### src/rtl/alu_op_sequencer_pkg.sv
// Shared types and constants for the ALU issue/writeback sequencer.
// Opcode values match the ALU opALU encoding.
package alu_op_sequencer_pkg;

  localparam int NREG = 8;
  localparam int AW   = 3;
  localparam int DW   = 16;

  localparam logic [1:0] OP_XOR = 2'd0;
  localparam logic [1:0] OP_ADD = 2'd1;
  localparam logic [1:0] OP_MUL = 2'd2;
  localparam logic [1:0] OP_SUB = 2'd3;

  typedef enum logic [1:0] {
    S_IDLE = 2'd0,
    S_EXEC = 2'd1,
    S_WB   = 2'd2
  } state_t;

endpackage

### src/rtl/alu_op_sequencer_if.sv
// Instruction issue handshake between the front end and the sequencer.
// Transfer happens on a clock edge where instr_valid and instr_ready are both high.
interface alu_op_sequencer_if #(
  parameter int AW = 3
);

  logic          instr_valid;
  logic          instr_ready;
  logic [1:0]    instr_op;
  logic [AW-1:0] instr_rd;
  logic [AW-1:0] instr_rs;
  logic [AW-1:0] instr_rt;

  modport master (
    output instr_valid,
    output instr_op,
    output instr_rd,
    output instr_rs,
    output instr_rt,
    input  instr_ready
  );

  modport slave (
    input  instr_valid,
    input  instr_op,
    input  instr_rd,
    input  instr_rs,
    input  instr_rt,
    output instr_ready
  );

endinterface

### src/rtl/alu_op_sequencer_regfile.sv
// NREG x 16 register file: operand and debug async reads, sync writes.
// Writeback and direct load may land together; on an address clash writeback wins.
module seq_regfile #(
  parameter int NREG = 8,
  parameter int AW   = 3
) (
  input  logic          clk,
  input  logic          rst,
  input  logic [AW-1:0] rs_addr,
  input  logic [AW-1:0] rt_addr,
  output logic [15:0]   rs_data,
  output logic [15:0]   rt_data,
  input  logic [AW-1:0] dbg_addr,
  output logic [15:0]   dbg_data,
  input  logic          wb_en,
  input  logic [AW-1:0] wb_addr,
  input  logic [15:0]   wb_data,
  input  logic          ld_en,
  input  logic [AW-1:0] ld_addr,
  input  logic [15:0]   ld_data
);

  logic [15:0] rf [NREG];

  logic ld_ok;

  assign ld_ok = ld_en && !(wb_en && (wb_addr == ld_addr));

  assign rs_data  = rf[rs_addr];
  assign rt_data  = rf[rt_addr];
  assign dbg_data = rf[dbg_addr];

  always_ff @(posedge clk) begin
    if (rst) begin
      for (int i = 0; i < NREG; i++) begin
        rf[i] <= '0;
      end
    end else begin
      if (ld_ok) begin
        rf[ld_addr] <= ld_data;
      end
      if (wb_en) begin
        rf[wb_addr] <= wb_data;
      end
    end
  end

endmodule

### src/rtl/alu_op_sequencer.sv
// Non-pipelined issue/writeback sequencer for the 16-bit ALU.
// One instruction in flight: IDLE -> EXEC (ALU_LAT cycles) -> WB.
module alu_op_sequencer
  import alu_op_sequencer_pkg::*;
#(
  parameter int NREG    = 8,
  parameter int AW      = 3,
  parameter int ALU_LAT = 1
) (
  input  logic                clk,
  input  logic                rst,
  alu_op_sequencer_if.slave   instr,
  input  logic                ld_en,
  input  logic [AW-1:0]       ld_addr,
  input  logic [15:0]         ld_data,
  output logic [15:0]         alu_a,
  output logic [15:0]         alu_b,
  output logic [1:0]          alu_op,
  input  logic [16:0]         alu_r,
  output logic                wb_valid,
  output logic [AW-1:0]       wb_addr,
  output logic [15:0]         wb_data,
  output logic                flag_c,
  input  logic [AW-1:0]       dbg_addr,
  output logic [15:0]         dbg_data
);

  localparam int CW = (ALU_LAT > 1) ? $clog2(ALU_LAT) : 1;
  localparam logic [CW-1:0] CNT_INIT = CW'(ALU_LAT - 1);

  state_t        state;
  logic          ready_q;
  logic [CW-1:0] cnt;
  logic [AW-1:0] rd_q;
  logic [16:0]   res_q;
  logic [15:0]   rs_data;
  logic [15:0]   rt_data;
  logic          rf_wb_en;

  assign instr.instr_ready = ready_q;
  assign rf_wb_en = (state == S_WB);

  seq_regfile #(
    .NREG (NREG),
    .AW   (AW)
  ) u_rf (
    .clk      (clk),
    .rst      (rst),
    .rs_addr  (instr.instr_rs),
    .rt_addr  (instr.instr_rt),
    .rs_data  (rs_data),
    .rt_data  (rt_data),
    .dbg_addr (dbg_addr),
    .dbg_data (dbg_data),
    .wb_en    (rf_wb_en),
    .wb_addr  (rd_q),
    .wb_data  (res_q[15:0]),
    .ld_en    (ld_en),
    .ld_addr  (ld_addr),
    .ld_data  (ld_data)
  );

  always_ff @(posedge clk) begin
    if (rst) begin
      state    <= S_IDLE;
      ready_q  <= 1'b1;
      cnt      <= '0;
      rd_q     <= '0;
      res_q    <= '0;
      alu_a    <= '0;
      alu_b    <= '0;
      alu_op   <= '0;
      wb_valid <= 1'b0;
      wb_addr  <= '0;
      wb_data  <= '0;
      flag_c   <= 1'b0;
    end else begin
      wb_valid <= 1'b0;
      unique case (state)
        S_IDLE: begin
          if (instr.instr_valid) begin
            alu_a   <= rs_data;
            alu_b   <= rt_data;
            alu_op  <= instr.instr_op;
            rd_q    <= instr.instr_rd;
            cnt     <= CNT_INIT;
            ready_q <= 1'b0;
            state   <= S_EXEC;
          end
        end
        S_EXEC: begin
          if (cnt == '0) begin
            res_q    <= alu_r;
            wb_valid <= 1'b1;
            wb_addr  <= rd_q;
            wb_data  <= alu_r[15:0];
            state    <= S_WB;
          end else begin
            cnt <= cnt - 1'b1;
          end
        end
        S_WB: begin
          // rf write of res_q happens on this same edge
          flag_c  <= res_q[16];
          ready_q <= 1'b1;
          state   <= S_IDLE;
        end
        default: begin
          ready_q <= 1'b1;
          state   <= S_IDLE;
        end
      endcase
    end
  end

endmodule
### src/flat_wrapper.sv
// flat-port wrapper written by rule: the top's interface ports become plain ports
module alu_op_sequencer_flat import alu_op_sequencer_pkg::*;
#(
  parameter int NREG    = 8,
  parameter int AW      = 3,
  parameter int ALU_LAT = 1
)
  (clk, rst, ld_en, ld_addr, ld_data, alu_a, alu_b, alu_op, alu_r, wb_valid, wb_addr, wb_data, flag_c, dbg_addr, dbg_data, instr_instr_valid, instr_instr_op, instr_instr_rd, instr_instr_rs, instr_instr_rt, instr_instr_ready);
  alu_op_sequencer_if #(.AW(AW)) instr_i ();
  input  logic clk;
  input  logic rst;
  input  logic ld_en;
  input  logic [AW-1:0] ld_addr;
  input  logic [15:0] ld_data;
  output logic [15:0] alu_a;
  output logic [15:0] alu_b;
  output logic [1:0] alu_op;
  input  logic [16:0] alu_r;
  output logic wb_valid;
  output logic [AW-1:0] wb_addr;
  output logic [15:0] wb_data;
  output logic flag_c;
  input  logic [AW-1:0] dbg_addr;
  output logic [15:0] dbg_data;
  input wire logic [$bits(instr_i.instr_valid)-1:0] instr_instr_valid;
  input wire logic [$bits(instr_i.instr_op)-1:0] instr_instr_op;
  input wire logic [$bits(instr_i.instr_rd)-1:0] instr_instr_rd;
  input wire logic [$bits(instr_i.instr_rs)-1:0] instr_instr_rs;
  input wire logic [$bits(instr_i.instr_rt)-1:0] instr_instr_rt;
  output wire logic [$bits(instr_i.instr_ready)-1:0] instr_instr_ready;
  assign instr_i.instr_valid = instr_instr_valid;
  assign instr_i.instr_op = instr_instr_op;
  assign instr_i.instr_rd = instr_instr_rd;
  assign instr_i.instr_rs = instr_instr_rs;
  assign instr_i.instr_rt = instr_instr_rt;
  assign instr_instr_ready = instr_i.instr_ready;
  alu_op_sequencer #(.NREG(NREG), .AW(AW), .ALU_LAT(ALU_LAT)) u_core (.clk(clk), .rst(rst), .instr(instr_i), .ld_en(ld_en), .ld_addr(ld_addr), .ld_data(ld_data), .alu_a(alu_a), .alu_b(alu_b), .alu_op(alu_op), .alu_r(alu_r), .wb_valid(wb_valid), .wb_addr(wb_addr), .wb_data(wb_data), .flag_c(flag_c), .dbg_addr(dbg_addr), .dbg_data(dbg_data));
endmodule
### config.mk
export PLATFORM = ihp-sg13g2
export DESIGN_NAME = alu_op_sequencer_flat
export DESIGN_NICKNAME = d
export VERILOG_FILES = /design/src/rtl/alu_op_sequencer_pkg.sv /design/src/rtl/alu_op_sequencer_if.sv /design/src/rtl/alu_op_sequencer_regfile.sv /design/src/rtl/alu_op_sequencer.sv /design/src/flat_wrapper.sv
export SDC_FILE = /design/constraint.sdc
export NUM_CORES = 1
export LEC_CHECK = 0
export BUFFER_PORTS_ARGS = -buffer_cell sg13g2_buf_2
export CAP_MARGIN = 20
export CORE_MARGIN = 24
export CORE_UTILIZATION = 61
export DETAILED_ROUTE_END_ITERATION = 8
export PLACE_DENSITY = 0.91
export REMOVE_ABC_BUFFERS = 1
export SLEW_MARGIN = 30
export SYNTH_ARGS = -nofsm -noshare
export SYNTH_HDL_FRONTEND = slang
export SYNTH_SLANG_ARGS = --single-unit
### constraint.sdc
create_clock -name clk -period 1.4 [get_ports clk]
set_clock_uncertainty 0.15 [all_clocks]
set_input_delay 0.14 -clock clk [delete_from_list [all_inputs] [get_ports clk]]
set_output_delay 0.14 -clock clk [all_outputs]
set_load 0.005 [all_outputs]
### ihp-sg13g2_excerpts/config.mk
# Excerpt of ihp-sg13g2/config.mk
# A value set with ?= is a default, which the design's own settings replace.
export DONT_USE_CELLS += \
sg13g2_lgcp_1 \
sg13g2_sighold \
sg13g2_slgcp_1 \
sg13g2_dfrbp_2
export MIN_ROUTING_LAYER    ?= Metal2
export MAX_ROUTING_LAYER    ?= Metal5
### ihp-sg13g2_excerpts/tech.lef
# Excerpt of ihp-sg13g2/lef/sg13g2_tech.lef
LAYER Metal2
  TYPE ROUTING ;
  DIRECTION VERTICAL ;
  PITCH 0.48 ;
  WIDTH 0.20 ;
END Metal2
LAYER Metal3
  TYPE ROUTING ;
  DIRECTION HORIZONTAL ;
  PITCH 0.42 ;
  WIDTH 0.20 ;
END Metal3
LAYER Metal4
  TYPE ROUTING ;
  DIRECTION VERTICAL ;
  PITCH 0.48 ;
  WIDTH 0.20 ;
END Metal4
LAYER Metal5
  TYPE ROUTING ;
  DIRECTION HORIZONTAL ;
  PITCH 0.42 ;
  WIDTH 0.20 ;
END Metal5
# Excerpt of ihp-sg13g2/lef/sg13g2_stdcell.lef
SITE CoreSite
  CLASS CORE ;
  SIZE 0.48 BY 3.78 ;
END CoreSite
### ihp-sg13g2_excerpts/setRC.tcl
# Excerpt of ihp-sg13g2/setRC.tcl
# kohm/um and pF/um, for estimates until the routed wires are extracted.
set_layer_rc -layer Metal2 -resistance 2.53519E-03 -capacitance 1.69121E-04
set_layer_rc -layer Metal3 -resistance 1.54329E-03 -capacitance 1.82832E-04
set_layer_rc -layer Metal4 -resistance 6.31424E-04 -capacitance 1.66454E-04
set_layer_rc -layer Metal5 -resistance 6.84051E-04 -capacitance 8.57431E-05
set_wire_rc -signal -resistance 2.07259E-03 -capacitance 1.73072E-04
set_wire_rc -clock -resistance 2.48603E-03 -capacitance 1.44812E-04
### ihp-sg13g2_excerpts/cells.lib
/* Excerpt of the cell library that the flow read, with its values unchanged. It holds, for a
   selection of cell families, the type with the most instances after synthesis of run 1. Some cells
   of the worst setup path after synthesis of run 1 are included. Delay tables are given for some
   arcs of that path. Of an arc's conditions, only those that set its delay on the path are kept.
   The other tables are samples, cut to their first index points. Other cells, attributes and tables
   are omitted. */
/* ihp-sg13g2/lib/sg13g2_stdcell_typ_1p20V_25C.lib */
library (sg13g2_stdcell_typ_1p20V_25C) {
  delay_model : table_lookup;
  capacitive_load_unit (1,pf);
  leakage_power_unit : "1pW";
  time_unit : "1ns";
  voltage_unit : "1V";
  nom_temperature : 25;
  nom_voltage : 1.2;
  operating_conditions (sg13g2_stdcell_typ_1p20V_25C) {
    process : 1;
    temperature : 25;
    voltage : 1.2;
  }
  power_lut_template (POWER_7x7ds1) {
    variable_1 : input_transition_time;
    variable_2 : total_output_net_capacitance;
  }
  lu_table_template (TIMING_DELAY_7x7ds1) {
    variable_1 : input_net_transition;
    variable_2 : total_output_net_capacitance;
  }
  power_lut_template (passive_POWER_7x1ds1) {
    variable_1 : input_transition_time;
  }
  cell (sg13g2_a21o_2) {
    area : 14.5152;
    pin (X) {
      direction : "output";
      function : "((A1*A2)+B1)";
      max_capacitance : 0.6;
      timing () {
        related_pin : "A1";
        timing_sense : positive_unate;
        timing_type : combinational;
        when : "!B1";
        cell_fall (TIMING_DELAY_7x7ds1) {
          index_1 ("0.0186, 0.0966, 0.174, 0.3294, 0.6408, 1.263, 2.5074");
          index_2 ("0.001, 0.0468, 0.078, 0.1296, 0.216, 0.36, 0.6");
          values ( \
            "0.116168, 0.192407, 0.229488, 0.288029, 0.384164, 0.543484, 0.80847", \
            "0.146876, 0.22352, 0.260912, 0.319453, 0.415567, 0.576012, 0.84003", \
            "0.169711, 0.247857, 0.285371, 0.344156, 0.440368, 0.599791, 0.864857", \
            "0.205754, 0.287643, 0.325571, 0.384699, 0.480992, 0.640391, 0.905415", \
            "0.256918, 0.346314, 0.385336, 0.444917, 0.541327, 0.700833, 0.966044", \
            "0.324614, 0.427211, 0.469355, 0.530949, 0.627191, 0.786319, 1.05097", \
            "0.416294, 0.53964, 0.586544, 0.653373, 0.752429, 0.912478, 1.17771" \
          );
        }
      }
    }
    pin (A1) {
      direction : "input";
      capacitance : 0.00289873;
    }
    pin (A2) {
      direction : "input";
      capacitance : 0.00289238;
    }
    pin (B1) {
      direction : "input";
      capacitance : 0.00274853;
    }
  }
  cell (sg13g2_a22oi_1) {
    area : 10.8486;
    cell_leakage_power : 138.865;
    pin (Y) {
      direction : "output";
      function : "!((A1*A2)+(B1*B2))";
      max_capacitance : 0.3;
    }
    pin (A1) {
      direction : "input";
      capacitance : 0.00310361;
    }
    pin (A2) {
      direction : "input";
      capacitance : 0.00309569;
    }
    pin (B1) {
      direction : "input";
      capacitance : 0.00303787;
    }
    pin (B2) {
      direction : "input";
      capacitance : 0.00301539;
    }
  }
  cell (sg13g2_buf_4) {
    area : 14.5152;
    pin (X) {
      direction : "output";
      function : "A";
      max_capacitance : 1.2;
      timing () {
        related_pin : "A";
        timing_sense : positive_unate;
        timing_type : combinational;
        cell_fall (TIMING_DELAY_7x7ds1) {
          index_1 ("0.0186, 0.0966, 0.174, 0.3294, 0.6408, 1.263, 2.5074");
          index_2 ("0.001, 0.0936, 0.156, 0.2592, 0.432, 0.72, 1.2");
          values ( \
            "0.0624446, 0.126646, 0.162059, 0.219971, 0.3164, 0.47678, 0.744084", \
            "0.0998451, 0.165055, 0.200625, 0.258456, 0.354944, 0.515315, 0.782426", \
            "0.124525, 0.191821, 0.227359, 0.285247, 0.381483, 0.541902, 0.809068", \
            "0.159644, 0.231784, 0.267445, 0.325087, 0.421314, 0.581694, 0.848629", \
            "0.206049, 0.287523, 0.324136, 0.381138, 0.476863, 0.636349, 0.903047", \
            "0.260422, 0.356317, 0.393672, 0.451581, 0.546171, 0.704788, 0.970741", \
            "0.316414, 0.433542, 0.476436, 0.536923, 0.632485, 0.792146, 1.05667" \
          );
        }
      }
    }
    pin (A) {
      direction : "input";
      capacitance : 0.00370215;
    }
  }
  cell (sg13g2_dfrbpq_1) {
    area : 48.9888;
    cell_leakage_power : 510.516;
    pin (Q) {
      direction : "output";
      function : "IQ";
      max_capacitance : 0.3;
    }
    pin (CLK) {
      direction : "input";
      capacitance : 0.00276968;
      internal_power () {
        rise_power (passive_POWER_7x1ds1) {
          index_1 ("0.0186, 0.0966");
          values ( \
            "0.0110468, 0.0106605" \
          );
        }
      }
    }
    pin (D) {
      direction : "input";
      capacitance : 0.00141962;
    }
    pin (RESET_B) {
      direction : "input";
      capacitance : 0.00508666;
    }
    ff (IQ,IQN) {
      clear : "RESET_B'";
      clocked_on : "CLK";
      next_state : "D";
    }
  }
  cell (sg13g2_nand2b_1) {
    area : 9.072;
    cell_leakage_power : 128.618;
    pin (Y) {
      direction : "output";
      function : "!(!A_N*B)";
      max_capacitance : 0.3;
    }
    pin (A_N) {
      direction : "input";
      capacitance : 0.00224218;
    }
    pin (B) {
      direction : "input";
      capacitance : 0.00302537;
    }
  }
  cell (sg13g2_nand4_1) {
    area : 10.8864;
    pin (Y) {
      direction : "output";
      function : "!(A*B*C*D)";
      max_capacitance : 0.3;
      timing () {
        related_pin : "C";
        timing_sense : negative_unate;
        timing_type : combinational;
        cell_fall (TIMING_DELAY_7x7ds1) {
          index_1 ("0.0186, 0.0966, 0.174, 0.3294, 0.6408, 1.263, 2.5074");
          index_2 ("0.001, 0.0234, 0.039, 0.0648, 0.108, 0.18, 0.3");
          values ( \
            "0.0791897, 0.257114, 0.379621, 0.581898, 0.920276, 1.48483, 2.42468", \
            "0.10484, 0.287102, 0.410026, 0.612881, 0.951772, 1.51633, 2.45636", \
            "0.122763, 0.31317, 0.436788, 0.639716, 0.978718, 1.5433, 2.48382", \
            "0.149237, 0.359991, 0.487556, 0.692292, 1.03187, 1.59691, 2.53813", \
            "0.184844, 0.43981, 0.57861, 0.793643, 1.13878, 1.70466, 2.64554", \
            "0.231357, 0.56474, 0.728882, 0.968928, 1.3381, 1.91894, 2.86522", \
            "0.305536, 0.750595, 0.96008, 1.24848, 1.67121, 2.30329, 3.28792" \
          );
        }
      }
    }
    pin (A) {
      direction : "input";
      capacitance : 0.00287103;
    }
    pin (B) {
      direction : "input";
      capacitance : 0.00301034;
    }
    pin (C) {
      direction : "input";
      capacitance : 0.00302907;
    }
    pin (D) {
      direction : "input";
      capacitance : 0.00299934;
    }
  }
  cell (sg13g2_nor3_1) {
    area : 9.072;
    cell_leakage_power : 95.0841;
    pin (Y) {
      direction : "output";
      function : "!(A+B+C)";
      max_capacitance : 0.3;
      internal_power () {
        related_pin : "C";
        rise_power (POWER_7x7ds1) {
          index_1 ("0.0186, 0.0966, 0.174");
          index_2 ("0.001, 0.0234");
          values ( \
            "0.00333837, 0.00370559", \
            "0.00318666, 0.00346449", \
            "0.00331901, 0.00340182" \
          );
        }
      }
    }
    pin (A) {
      direction : "input";
      capacitance : 0.00301098;
    }
    pin (B) {
      direction : "input";
      capacitance : 0.00302226;
    }
    pin (C) {
      direction : "input";
      capacitance : 0.00289876;
    }
  }
  cell (sg13g2_o21ai_1) {
    area : 9.072;
    cell_leakage_power : 126.64;
    pin (Y) {
      direction : "output";
      function : "!((A1+A2)*B1)";
      max_capacitance : 0.3;
    }
    pin (A1) {
      direction : "input";
      capacitance : 0.00337155;
    }
    pin (A2) {
      direction : "input";
      capacitance : 0.0033406;
    }
    pin (B1) {
      direction : "input";
      capacitance : 0.00320963;
    }
  }
}
; ---- The excerpt's cells in the synthesized netlist of run 1
[synth_cell_usage]
columns = lib_cell, n, total_area_um2
row1 = dfrbpq_1, 190, 9307.9
row2 = nor3_1, 161, 1460.6
row3 = nand2b_1, 148, 1342.7
row4 = o21ai_1, 129, 1170.3
row5 = a22oi_1, 128, 1388.6
row6 = buf_4, 23, 333.8
row7 = a21o_2, 1, 14.5
row8 = nand4_1, 1, 10.9
row9 = other types (20), 510, 7604.2
row10 = total, 1291, 22633.4

; ---- Slew, load and delay along the worst setup path after synthesis of run 1
; No wires, ideal clock.
[synth_path_start]
kind = flip-flop to flip-flop
launch_clock_arrival_ns = 0.0000
[synth_path_arcs]
columns = lib_cell, arc, edge_in_out, in_slew_ns, load_cap_pF, arc_delay_ns, t_out_ns
row1 = dfrbpq_1, CLK->Q, rise->rise, 0.0000, 0.0087, 0.1698, 0.1698
row2 = buf_8, A->X, rise->rise, 0.0467, 0.0170, 0.0758, 0.2456
row3 = nor2b_2, B_N->Y, rise->rise, 0.0234, 0.0085, 0.1031, 0.3486
row4 = nand4_1, C->Y, rise->fall, 0.0539, 0.0036, 0.1112, 0.4599
row5 = buf_4, A->X, fall->fall, 0.0823, 0.0291, 0.1127, 0.5726
row6 = a21o_2, A1->X, fall->fall, 0.0386, 0.0084, 0.1364, 0.7090
row7 = buf_8, A->X, fall->fall, 0.0388, 0.0281, 0.0823, 0.7913
row8 = buf_8, A->X, fall->fall, 0.0267, 0.0327, 0.0781, 0.8694
row9 = o21ai_1, A1->Y, fall->rise, 0.0280, 0.0014, 0.0732, 0.9425
[synth_path_end]
t_arrival_ns = 0.9425
t_required_ns = 1.1232
setup_slack_ns = 0.1807

==> run_results.csv, run 1 <==
group,metric,value,unit
worst_setup_path,cp_num_buf_inv,1,
worst_setup_path,end_kind,"output port",
detailed_routing,wl_metal2,28350,µm
grt,grt_antenna_before_repair,0,
grt,grt_max_degree,17,
synth,syn-cell-area,0.02264,mm²
floorplanning,ios,126,
timing,hold_viol_final,0,
clocking,tritoncts.num_buffers,49,
power,p_leak,0.7772,µW
floorplanning,start_util,62.23,%
placement,pre_cts_slack,-0.04426,ns
detailed_routing,wirelength,68580,µm
clocking,numClockSinks,190,
timing,drv_fanout,1,
synth,avgSynthCellArea,17.54,µm²
timing,fmax,0.6811,GHz
power,internal_power,11780,µW
power,powerDensity,523.4,mW/mm²
detailed_routing,vias,13450,
timing,finalWorstSetupSlack,-0.06818,ns
clocking,clk_latency,0.38,ns
power,power,14520,µW
timing,report.final.slew_viol_count,0,
synth,ys_top_cells_by_area,"dfrbpq_1 41%, mux4_1 16%, nor3_1 6.5%, a22oi_1 6.1%, nand2b_1 5.9%",
timing,setup-tns-final,-0.09006,ns
finish,design_area,0.02775,mm²
synth,yosysSeqAreaShare,41.12,%
power,ir_worst_vdd,11.78,mV
clocking,clk_path_buf_depth,3,
synth,yosysUniqueCellTypes,28,
outcome,failed_checks,"max-fanout violations, negative setup slack",
detailed_routing,wl_per_cell,39.60,µm
worst_setup_path,cp_top_family,"multiplexers",
timing,slew-limit-headroom,87.08,%
placement,hpwl,45580,µm
floorplanning,dieHeight,240.6,µm
worst_hold_path,min_path_type,"in2reg",
timing,period_needed,1.468,ns
detailed_routing,drcViolationCount,0,
finish,drive_gt1_share,18.76,%
detailed_routing,wl_metal4,11600,µm
clocking,h-tree-depth,5,
floorplanning,rows,50,
detailed_routing,routed.top_layer,"Metal5",
timing,fin_crit_sh,104.9,%
finish,nFillCells,1310,
worst_setup_path,cp-start-kind,"flop",
power,p_comb_share,11.1,%
detailed_routing,drtPass1Iterations,5,
synth,netlist_instances,1291,
power,p_switching,2737,µW
floorplanning,dieArea,0.05791,mm²
worst_setup_path,worstPathMaxFanout,4,
power,clkPwrFrac,35.9,%
synth,synth_top_area_share,41.12,%
worst_setup_path,path_cells,"mux4_1 > mux2_1 > buf_2",
finish,num_antenna_cells,0,
timing,setup_viol,4,
grt,grt_usage,14.30,%
clocking,clk_pin_slew,0.03,ns
finish,nets,1786,
detailed_routing,avgViaCountPerCell,7.766,
synth,ys_warn_count,1,
worst_setup_path,required,1.11,ns
power,switching_share,18.85,%
placement,place.gp.congestion,0.5599,
placement,numPortBuffers,125,
outcome,outcome,"finished with violations",
clocking,cts_tree,"built",
synth,yosysTopAreaCell,"dfrbpq_1",
floorplanning,nWellTaps,0,
clocking,cts-root-buf,"buf_8",
floorplanning,die_w,240.6,µm
synth,synth_most_common_cell,"dfrbpq_1",
grt,overflow,0,
finish,area_delta_synth_final,22.56,%
placement,place_area,0.02534,mm²
timing,rsz0062_at_grt,"true",
detailed_routing,wl_metal3,28110,µm
worst_setup_path,path_class,"reg2out",
synth,dominantRegCellSynth,"dfrbpq_1",
synth,synth-seq-cells,190,
synth,synth_common_cells,"190 x dfrbpq_1, 161 x nor3_1, 148 x nand2b_1, 129 x o21ai_1, 128 x a22oi_1",
worst_setup_path,slowest_stage,"mux4_1",
worst_setup_path,cpPeakStageDelay,0.26,ns
flow_run,drv_cap,0,
detailed_routing,ant_nets,0,
grt,grt_pass1_wl,94800,µm
worst_setup_path,cp.arrival,1.18,ns
grt,grt_pass1_vias,12220,
power,seq_power_share,53.0,%
floorplanning,core_area,0.03638,mm²
timing,worst_slew_pin_slew,0.3239,ns
detailed_routing,drt-initial-drc-count,1680,
timing,whs,0.04675,ns
## final cells by class
class                   instances  area (µm²)  share of cell area (%)
multi-input cells             898       11260                   40.60
clock buffers                  49        1504                   5.421
inverters                       3       18.14                 0.06539
flip-flops and latches        190        9333                   33.64
repair buffers                400        4237                   15.27
tie cells                     190        1379                   4.970
clock inverters                 2       10.89                 0.03924
## sequential cells by signal, indices dropped and copies added (netlist names), 2 cells and up
signal	flops
u_core.u_rf.rf	128
u_core.alu_op	2
u_core.wb_data	15
u_core.alu_b	16
u_core.wb_addr	3
u_core.res_q	2
u_core.state	2
u_core.alu_a	16
u_core.rd_q	3
## path summary, 6_finish.rpt
check,end,startpoint,cells after the start,slack [ns]
max,dbg_data[4],u_core.u_rf.rf[3][4],3,-0.07
min,u_core.u_rf.rf[3][6],ld_data[6],5,0.05
max reg2reg,u_core.u_rf.rf[6][0],u_core.state[1],7,-0.01
min reg2reg,u_core.flag_c,u_core.res_q[16],2,0.14
## cell usage in the layout, fill, tap and decap left out, types with 4 or more instances in the layout
cell type        n
buf_8           62
a21o_2           5
dfrbpq_1       176
o21ai_1        129
a22oi_1        128
dlygate4sd3_1   30
inv_1            4
tiehi          190
nor2_1          77
buf_16          16
nor4_1          30
mux4_1          96
buf_2          184
buf_4           35
mux2_1          16
nand2_1         55
a21oi_1         26
nor3_1         161
buf_1          122
nand2b_1       148
dfrbpq_2        14
## timing repair
item / 4_1_cts / 5_1_grt
hold endpoints to repair: 33 / 0
setup buffers: 0 / 5
hold buffers: 30 / 0
endpoints found under the setup margin: 44 / 153
pin swaps: 4 / 16
resized for setup: 15 / 68
## routing by layer
metal,up-vias,track usage [%]
Metal5,-,0
Metal4,101,2.380
Metal3,1545,21.65
Metal2,6148,34.82
Metal1,5656,-
## per-stage QoR
| step | instances | utilization [%] |
|---|---|---|
| 2_1_floorplan | 1281 | - |
| 3_3_place_gp | 1646 | 69.65 |
| 3_5_place_dp | 1646 | 69.65 |
| 4_1_cts | 1727 | 75.29 |
| 5_1_grt | 1732 | 76.27 |
| 6_report | 1732 | 76.27 |
## cell families (layout without fill, tap and decap cells)
kind of cell	after synthesis	count (layout)	synth area share [%]
AO/OA/AOI/OAI	291	291	12.80
XOR/XNOR	3	3	0.1924
buffers and inverters	202	454	9.291
flip-flops	190	190	41.12
multiplexers	112	112	17.44
other	1	190	0.03207
AND/OR/NAND/NOR	492	492	19.11
## power groups by stage
| stage | combinational [µW] | clock, µW | sequential [µW] |
|---|---|---|---|
| global route | 1680 | 5410 | 7710 |
| floorplan | 711 | 0 | 7740 |
| detailed placement | 1420 | 0 | 7750 |
| finish | 1610 | 5210 | 7700 |
| CTS | 1500 | 5130 | 7690 |
| global placement | 1380 | 0 | 7740 |
## worst min-delay path: cells and delay by family
| kind | cells | cell delay [ns] |
|---|---|---|
| buf+inv | 1 | 0.06 |
| compound gates | 2 | 0.13 |
| simple gates | 2 | 0.22 |
(Power assumes the default switching activity.)
==> inputs of run 2 (changes only) <==
Settings changed: BUFFER_PORTS_ARGS -buffer_cell sg13g2_buf_2 to unset, CORE_UTILIZATION 61 to 50, DONT_BUFFER_PORTS set to 1, GPL_ROUTABILITY_DRIVEN set to 1, PLACE_DENSITY 0.91 to 0.75.
==> run 2 against run 1 <==
The flow finishes with violations (negative hold slack, max-fanout violations). Global-route usage shrank 2.9 points. Sequential cell count is the same. Core utilization shrank 13 points. Hold slack lost 0.31 ns. Die area grew 17%. Final cell count shrank 2.7%. Combinational power shrank 24%. Critical path depth grew 4. Sequential power is essentially flat. Register-to-register slack gained 0.02 ns. Critical endpoint is now u_core.u_rf.rf[6][12]. Largest power group unchanged.
==> run_results.csv, run 2 (synthesis gave the netlist of run 1 again) <==
group,metric,value,unit
outcome,outcome,"finished with violations",
outcome,failed_checks,"negative hold slack, max-fanout violations",
timing,report.final.slew_viol_count,0,
finish,layout_commonest_cell,"tiehi",
floorplanning,start_util,51.21,%
worst_setup_path,path_cells,"nor2b_2 > nand4_1 > buf_4 > buf_1 > a21o_2 > buf_4 > o21ai_1",
worst_setup_path,rr_worst_depth,7,
detailed_routing,avgViaCountPerCell,7.141,
floorplanning,nWellTaps,0,
finish,largest-register,"u_core.u_rf.rf",
finish,multi_input_area,0.01127,mm²
worst_setup_path,cp.arrival,1.48,ns
finish,largest_reg_flops,128,
detailed_routing,wl_per_cell,36.24,µm
detailed_routing,drcViolationCount,0,
placement,hpwl,39830,µm
grt,grt_pass1_wl,89050,µm
clocking,tritoncts.num_buffers,49,
timing,drv_fanout,3,
detailed_routing,routed.top_layer,"Metal5",
clocking,clk_pin_slew,0.03,ns
clocking,cts_tree,"built",
worst_setup_path,path_common_cell,"buf_4",
clocking,cts-root-buf,"buf_8",
clocking,numClockSinks,190,
worst_setup_path,cp_top_family,"buffers and inverters",
worst_setup_path,slowest_stage,"dfrbpq_2",
timing,slew-limit-headroom,77.64,%
worst_setup_path,path_class,"reg2reg",
worst_setup_path,cpPeakStageDelay,0.23,ns
finish,nFillCells,2089,
timing,worst_slew_pin_slew,0.5606,ns
clocking,clk_path_buf_depth,3,
floorplanning,dieHeight,260.8,µm
finish,largest_registers,"u_core.u_rf.rf x128, u_core.alu_a x16, u_core.alu_b x16",
floorplanning,dieArea,0.06801,mm²
finish,nets,1739,
worst_hold_path,worstHoldPathCells,1,
power,ir_worst_vdd,24.31,mV
detailed_routing,drt-initial-drc-count,1148,
grt,grt_pass1_vias,11390,
placement,place.gp.congestion,0.5259,
timing,setup-tns-final,0,ns
worst_setup_path,cp_num_buf_inv,3,
timing,fin_crit_sh,99.41,%
floorplanning,die_w,260.8,µm
grt,grt_usage,11.39,%
worst_hold_path,min_path_type,"in2reg",
timing,period_needed,1.392,ns
timing,fmax,0.7185,GHz
worst_setup_path,cp-start-kind,"flop",
power,p_leak,1.210,µW
detailed_routing,wl_metal3,26860,µm
detailed_routing,wirelength,61070,µm
timing,rsz0062_at_grt,"true",
worst_setup_path,crit_cells,7,
power,powerDensity,501.2,mW/mm²
floorplanning,rows,55,
clocking,h-tree-depth,5,
placement,numPortBuffers,0,
worst_setup_path,end_kind,"flop",
grt,grt_antenna_before_repair,0,
worst_setup_path,required,1.49,ns
timing,hold_viol_final,42,
detailed_routing,wl_metal2,28560,µm
detailed_routing,vias,12030,
finish,regArea,0.009313,mm²
finish,final_util,63.65,%
floorplanning,ios,126,
finish,num_antenna_cells,0,
detailed_routing,drtPass1Iterations,5,
detailed_routing,wl_metal4,5448,µm
flow_run,drv_cap,0,
finish,area_delta_synth_final,24.29,%
timing,whs,-0.2615,ns
grt,grt_max_degree,210,
grt,overflow,0,
clocking,clk_latency,0.38,ns
detailed_routing,ant_nets,0,
timing,setup_viol,0,
floorplanning,core_area,0.04421,mm²
worst_setup_path,worstPathMaxFanout,6,
finish,drive_gt1_share,8.546,%
finish,final_cell_mix,"190 x tiehi, 187 x dfrbpq_1, 175 x dlygate4sd3_1, 159 x nor3_1, 148 x nand2b_1",
==> run 2: cell types whose count changed in the layout (fill, tap and decap cells not counted), sizes merged <==
| cell | delta |
|---|---|
| dlygate4sd3 | +145 |
| buf | -192 |
==> run 2: worst paths after layout <==
check / startpoint / endpoint / slack (ns)
hold reg to reg: u_core.res_q[16] / u_core.res_q[16] / 0.16
hold / removal: rst / u_core.alu_a[4] / -0.26
setup reg to reg: u_core.state[0] / u_core.u_rf.rf[6][12] / 0.008
setup / recovery: u_core.state[0] / u_core.u_rf.rf[6][12] / 0.008
==> run 2: cell type report <==
class / count / area share, %
Multi-Input combinational cell: 898 / 40.04
Tie cell: 190 / 4.901
Inverter: 3 / 0.05803
Clock inverter: 2 / 0.03869
Clock buffer: 49 / 5.346
Sequential cell: 190 / 33.10
Timing Repair Buffer: 353 / 16.51
==> run 2: worst register-to-register path, delay by kind of cell (launching register included) <==
kind,cells,stage delay (ns)
buffers and inverters,3,0.33
flip-flops,1,0.23
AO/OA/AOI/OAI,2,0.31
AND/OR/NAND/NOR,2,0.24
==> run 2: power breakdown <==
group          switching, µW  internal [µW]
Sequential               126           7590
Clock                   1760           3400
Combinational            534            691
Total                   2420          11700
==> run 2: per-layer routing <==
layer / global-route usage [%] / vias up
Metal1: - / 5572
Metal2: 27.57 / 5665
Metal4: 0.9389 / 27
Metal5: 0 / -
Metal3: 18.12 / 768
==> run 2: repair_timing <==
item	in CTS	in global routing
resized for setup	12	51
setup endpoints to repair	32	156
setup buffers	2	3
hold buffers	173	3
endpoints found under the hold margin	190	49
pin swaps	1	7
==> run 2: per-stage QoR <==
stage / hold slack (ns) / std cells / setup slack [ns] / area, µm² / power (µW)
after global placement: 0.09707 / 1451 / -0.02351 / 23440 / 8772
after detailed placement: 0.09925 / 1451 / -0.06961 / 23440 / 8791
after floorplan: 0.04272 / 1281 / -3.263 / 21920 / 8451
after CTS: -0.2463 / 1677 / 0.003641 / 27830 / 14010
after global routing: -0.1996 / 1685 / -0.04440 / 28140 / 14460
final: -0.2615 / 1685 / 0.008218 / 28140 / 14100
==> inputs of run 3 (changes only) <==
Settings changed: PLACE_DENSITY 0.75 to 0.74.
==> run 3 against run 2 <==
The flow still finishes with violations (negative hold slack, max-fanout violations). First-iteration DRC count is 11% lower. Setup slack better by 0.042 ns. Sequential cell count stayed put. Critical path type unchanged. Critical path depth is 1 lower. Sequential share of layout area is 0.32 points lower. Critical endpoint is now u_core.u_rf.rf[0][0]. Clock power is 0.8% higher. Core utilization is 0.62 points higher. Largest cell class unchanged. Combinational power is 8% higher.
==> run_results.csv, run 3 (synthesis gave the netlist of run 1 again) <==
group,metric,value,unit
worst_setup_path,worstPathMaxFanout,8,
power,p_switching,2510,µW
grt,grt_max_degree,210,
power,switching_share,17.62,%
floorplanning,ios,126,
floorplanning,rows,55,
finish,drive_gt1_share,8.865,%
grt,overflow,0,
power,p_leak,1.208,µW
finish,largest_registers,"u_core.u_rf.rf x128, u_core.alu_a x16, u_core.alu_b x16",
power,ir_worst_vdd,14.03,mV
timing,worst_slew_pin_slew,0.7556,ns
clocking,tritoncts.num_buffers,49,
worst_setup_path,path_class,"reg2reg",
outcome,failed_checks,"negative hold slack, max-fanout violations",
detailed_routing,wl_per_cell,37.58,µm
outcome,outcome,"finished with violations",
placement,place.gp.congestion,0.5279,
detailed_routing,ant_nets,0,
clocking,h-tree-depth,5,
grt,grt_antenna_before_repair,1,
worst_setup_path,required,1.49,ns
detailed_routing,avgViaCountPerCell,7.125,
clocking,clk_path_buf_depth,3,
detailed_routing,wl_metal2,28560,µm
finish,nets,1746,
finish,largest-register,"u_core.u_rf.rf",
timing,whs,-0.08636,ns
worst_setup_path,cp-start-kind,"flop",
worst_setup_path,cp_num_buf_inv,2,
floorplanning,start_util,51.21,%
detailed_routing,wirelength,63590,µm
timing,fin_crit_sh,96.44,%
timing,fmax,0.7406,GHz
clocking,numClockSinks,190,
clocking,clk_latency,0.38,ns
floorplanning,core_area,0.04421,mm²
finish,final_cell_mix,"190 x tiehi, 187 x dfrbpq_1, 184 x dlygate4sd3_1, 161 x nor3_1, 148 x nand2b_1",
clocking,cts_tree,"built",
power,clkPwrFrac,36.5,%
worst_setup_path,path_cells,"buf_2 > nor4_2 > and2_1 > buf_2 > a22oi_1 > o21ai_1",
worst_setup_path,cpPeakStageDelay,0.19,ns
detailed_routing,drtPass1Iterations,5,
floorplanning,dieArea,0.06801,mm²
detailed_routing,wl_metal4,6011,µm
timing,hold_viol_final,11,
timing,period_needed,1.350,ns
detailed_routing,vias,12060,
placement,numPortBuffers,0,
detailed_routing,drt-initial-drc-count,1025,
finish,area_delta_synth_final,25.51,%
detailed_routing,drcViolationCount,0,
floorplanning,dieHeight,260.8,µm
grt,grt_usage,11.34,%
grt,grt_pass1_vias,11430,
worst_setup_path,end_kind,"flop",
floorplanning,nWellTaps,0,
timing,setup_viol,0,
worst_setup_path,cp_top_family,"simple AND/OR/NAND/NOR gates",
timing,setup-tns-final,0,ns
worst_setup_path,path_common_cell,"buf_2",
timing,drv_fanout,5,
finish,largest_reg_flops,128,
floorplanning,die_w,260.8,µm
finish,nFillCells,2058,
finish,layout_commonest_cell,"tiehi",
placement,hpwl,40510,µm
timing,report.final.slew_viol_count,0,
clocking,clk_pin_slew,0.03,ns
power,powerDensity,501.3,mW/mm²
clocking,cts-root-buf,"buf_8",
power,seq_power_share,54.1,%
timing,slew-limit-headroom,69.87,%
power,p_comb_share,9.3,%
finish,final_util,64.27,%
worst_hold_path,min_path_type,"in2reg",
flow_run,drv_cap,0,
finish,num_antenna_cells,0,
power,internal_power,11730,µW
worst_setup_path,cp.arrival,1.44,ns
detailed_routing,wl_metal3,28700,µm
worst_setup_path,slowest_stage,"dfrbpq_1",
grt,grt_pass1_wl,89090,µm
[run 3: changes by cell type in the layout (fill, tap and decap cells not counted)]
| cell | change |
|---|---|
| dlygate4sd3_1 | +9 |
| dlygate4sd2_1 | +1 |
| nor2_1 | -1 |
| and4_2 | -1 |
| buf_8 | +7 |
| nor2_2 | +1 |
| buf_16 | +1 |
| buf_4 | +1 |
| nor4_2 | -1 |
| nor3_2 | -2 |
| buf_1 | -12 |
| nor3_1 | +2 |
| nor4_1 | +1 |
| and4_1 | +1 |
[run 3: what timing repair did]
item                                   CTS  global route
pin swaps                                0            10
setup endpoints to repair                3           113
setup buffers                            0             1
endpoints found under the hold margin  184            59
cloned                                   0             0
hold buffers                           158            29
resized for setup                        1            38
[run 3: metal layers]
| metal | up-vias | track usage (%) | part of all wire [%] |
|---|---|---|---|
| Metal3 | 804 | 18.35 | 45 |
| Metal2 | 5647 | 27.15 | 45 |
| Metal4 | 32 | 0.6869 | 9.5 |
| Metal5 | - | 0.09579 | 0.49 |
| Metal1 | 5572 | - | - |
[run 3: worst reg2reg max path, stage delays in order, from the launching register on]
cell      delay, ns
dfrbpq_1       0.19
buf_2          0.14
nor4_2         0.18
and2_1         0.16
buf_2          0.19
a22oi_1        0.15
o21ai_1        0.07
[run 3: final cells by class]
cell class	count	area, µm²	share of cell area, %
repair buffers	360	4946	17.41
tie cells	190	1379	4.853
inverters	3	16.33	0.05747
multi-input cells	898	11240	39.57
flip-flops and latches	190	9313	32.78
clock buffers	49	1504	5.294
clock inverters	2	10.89	0.03831
[run 3: through the flow]
step                      total power [µW]  std cells  setup WS [ns]  cell area, µm²  hold slack (ns)
after CTS                            14070       1658        0.01110           27680          -0.2242
after global placement                8790       1449        0.02879           23580          0.09739
after global routing                 14580       1692       -0.01680           28410         0.007094
after floorplan                       8451       1281         -3.263           21920          0.04272
final                                14240       1692        0.04978           28410         -0.08636
after detailed placement              8812       1449      -0.004540           23580          0.09949
[run 3: power groups by stage]
| stage | combinational (µW) | clock, µW | sequential [µW] |
|---|---|---|---|
| final | 1330 | 5200 | 7710 |
| after floorplan | 711 | 0 | 7740 |
| after global routing | 1420 | 5430 | 7730 |
| after global placement | 1020 | 0 | 7770 |
| after detailed placement | 1030 | 0 | 7780 |
| after CTS | 1180 | 5180 | 7710 |
[run 3: final timing paths]
| check | start | end | slack (ns) | cells past startpoint |
|---|---|---|---|---|
| worst min-delay path | instr_instr_rs[1] | u_core.alu_a[15] | -0.09 | 3 |
| worst max register to register | u_core.rd_q[0] | u_core.u_rf.rf[0][0] | 0.05 | 6 |
| worst max-delay path | u_core.rd_q[0] | u_core.u_rf.rf[0][0] | 0.05 | 6 |
| worst min register to register | u_core.res_q[16] | u_core.res_q[16] | 0.17 | 2 |
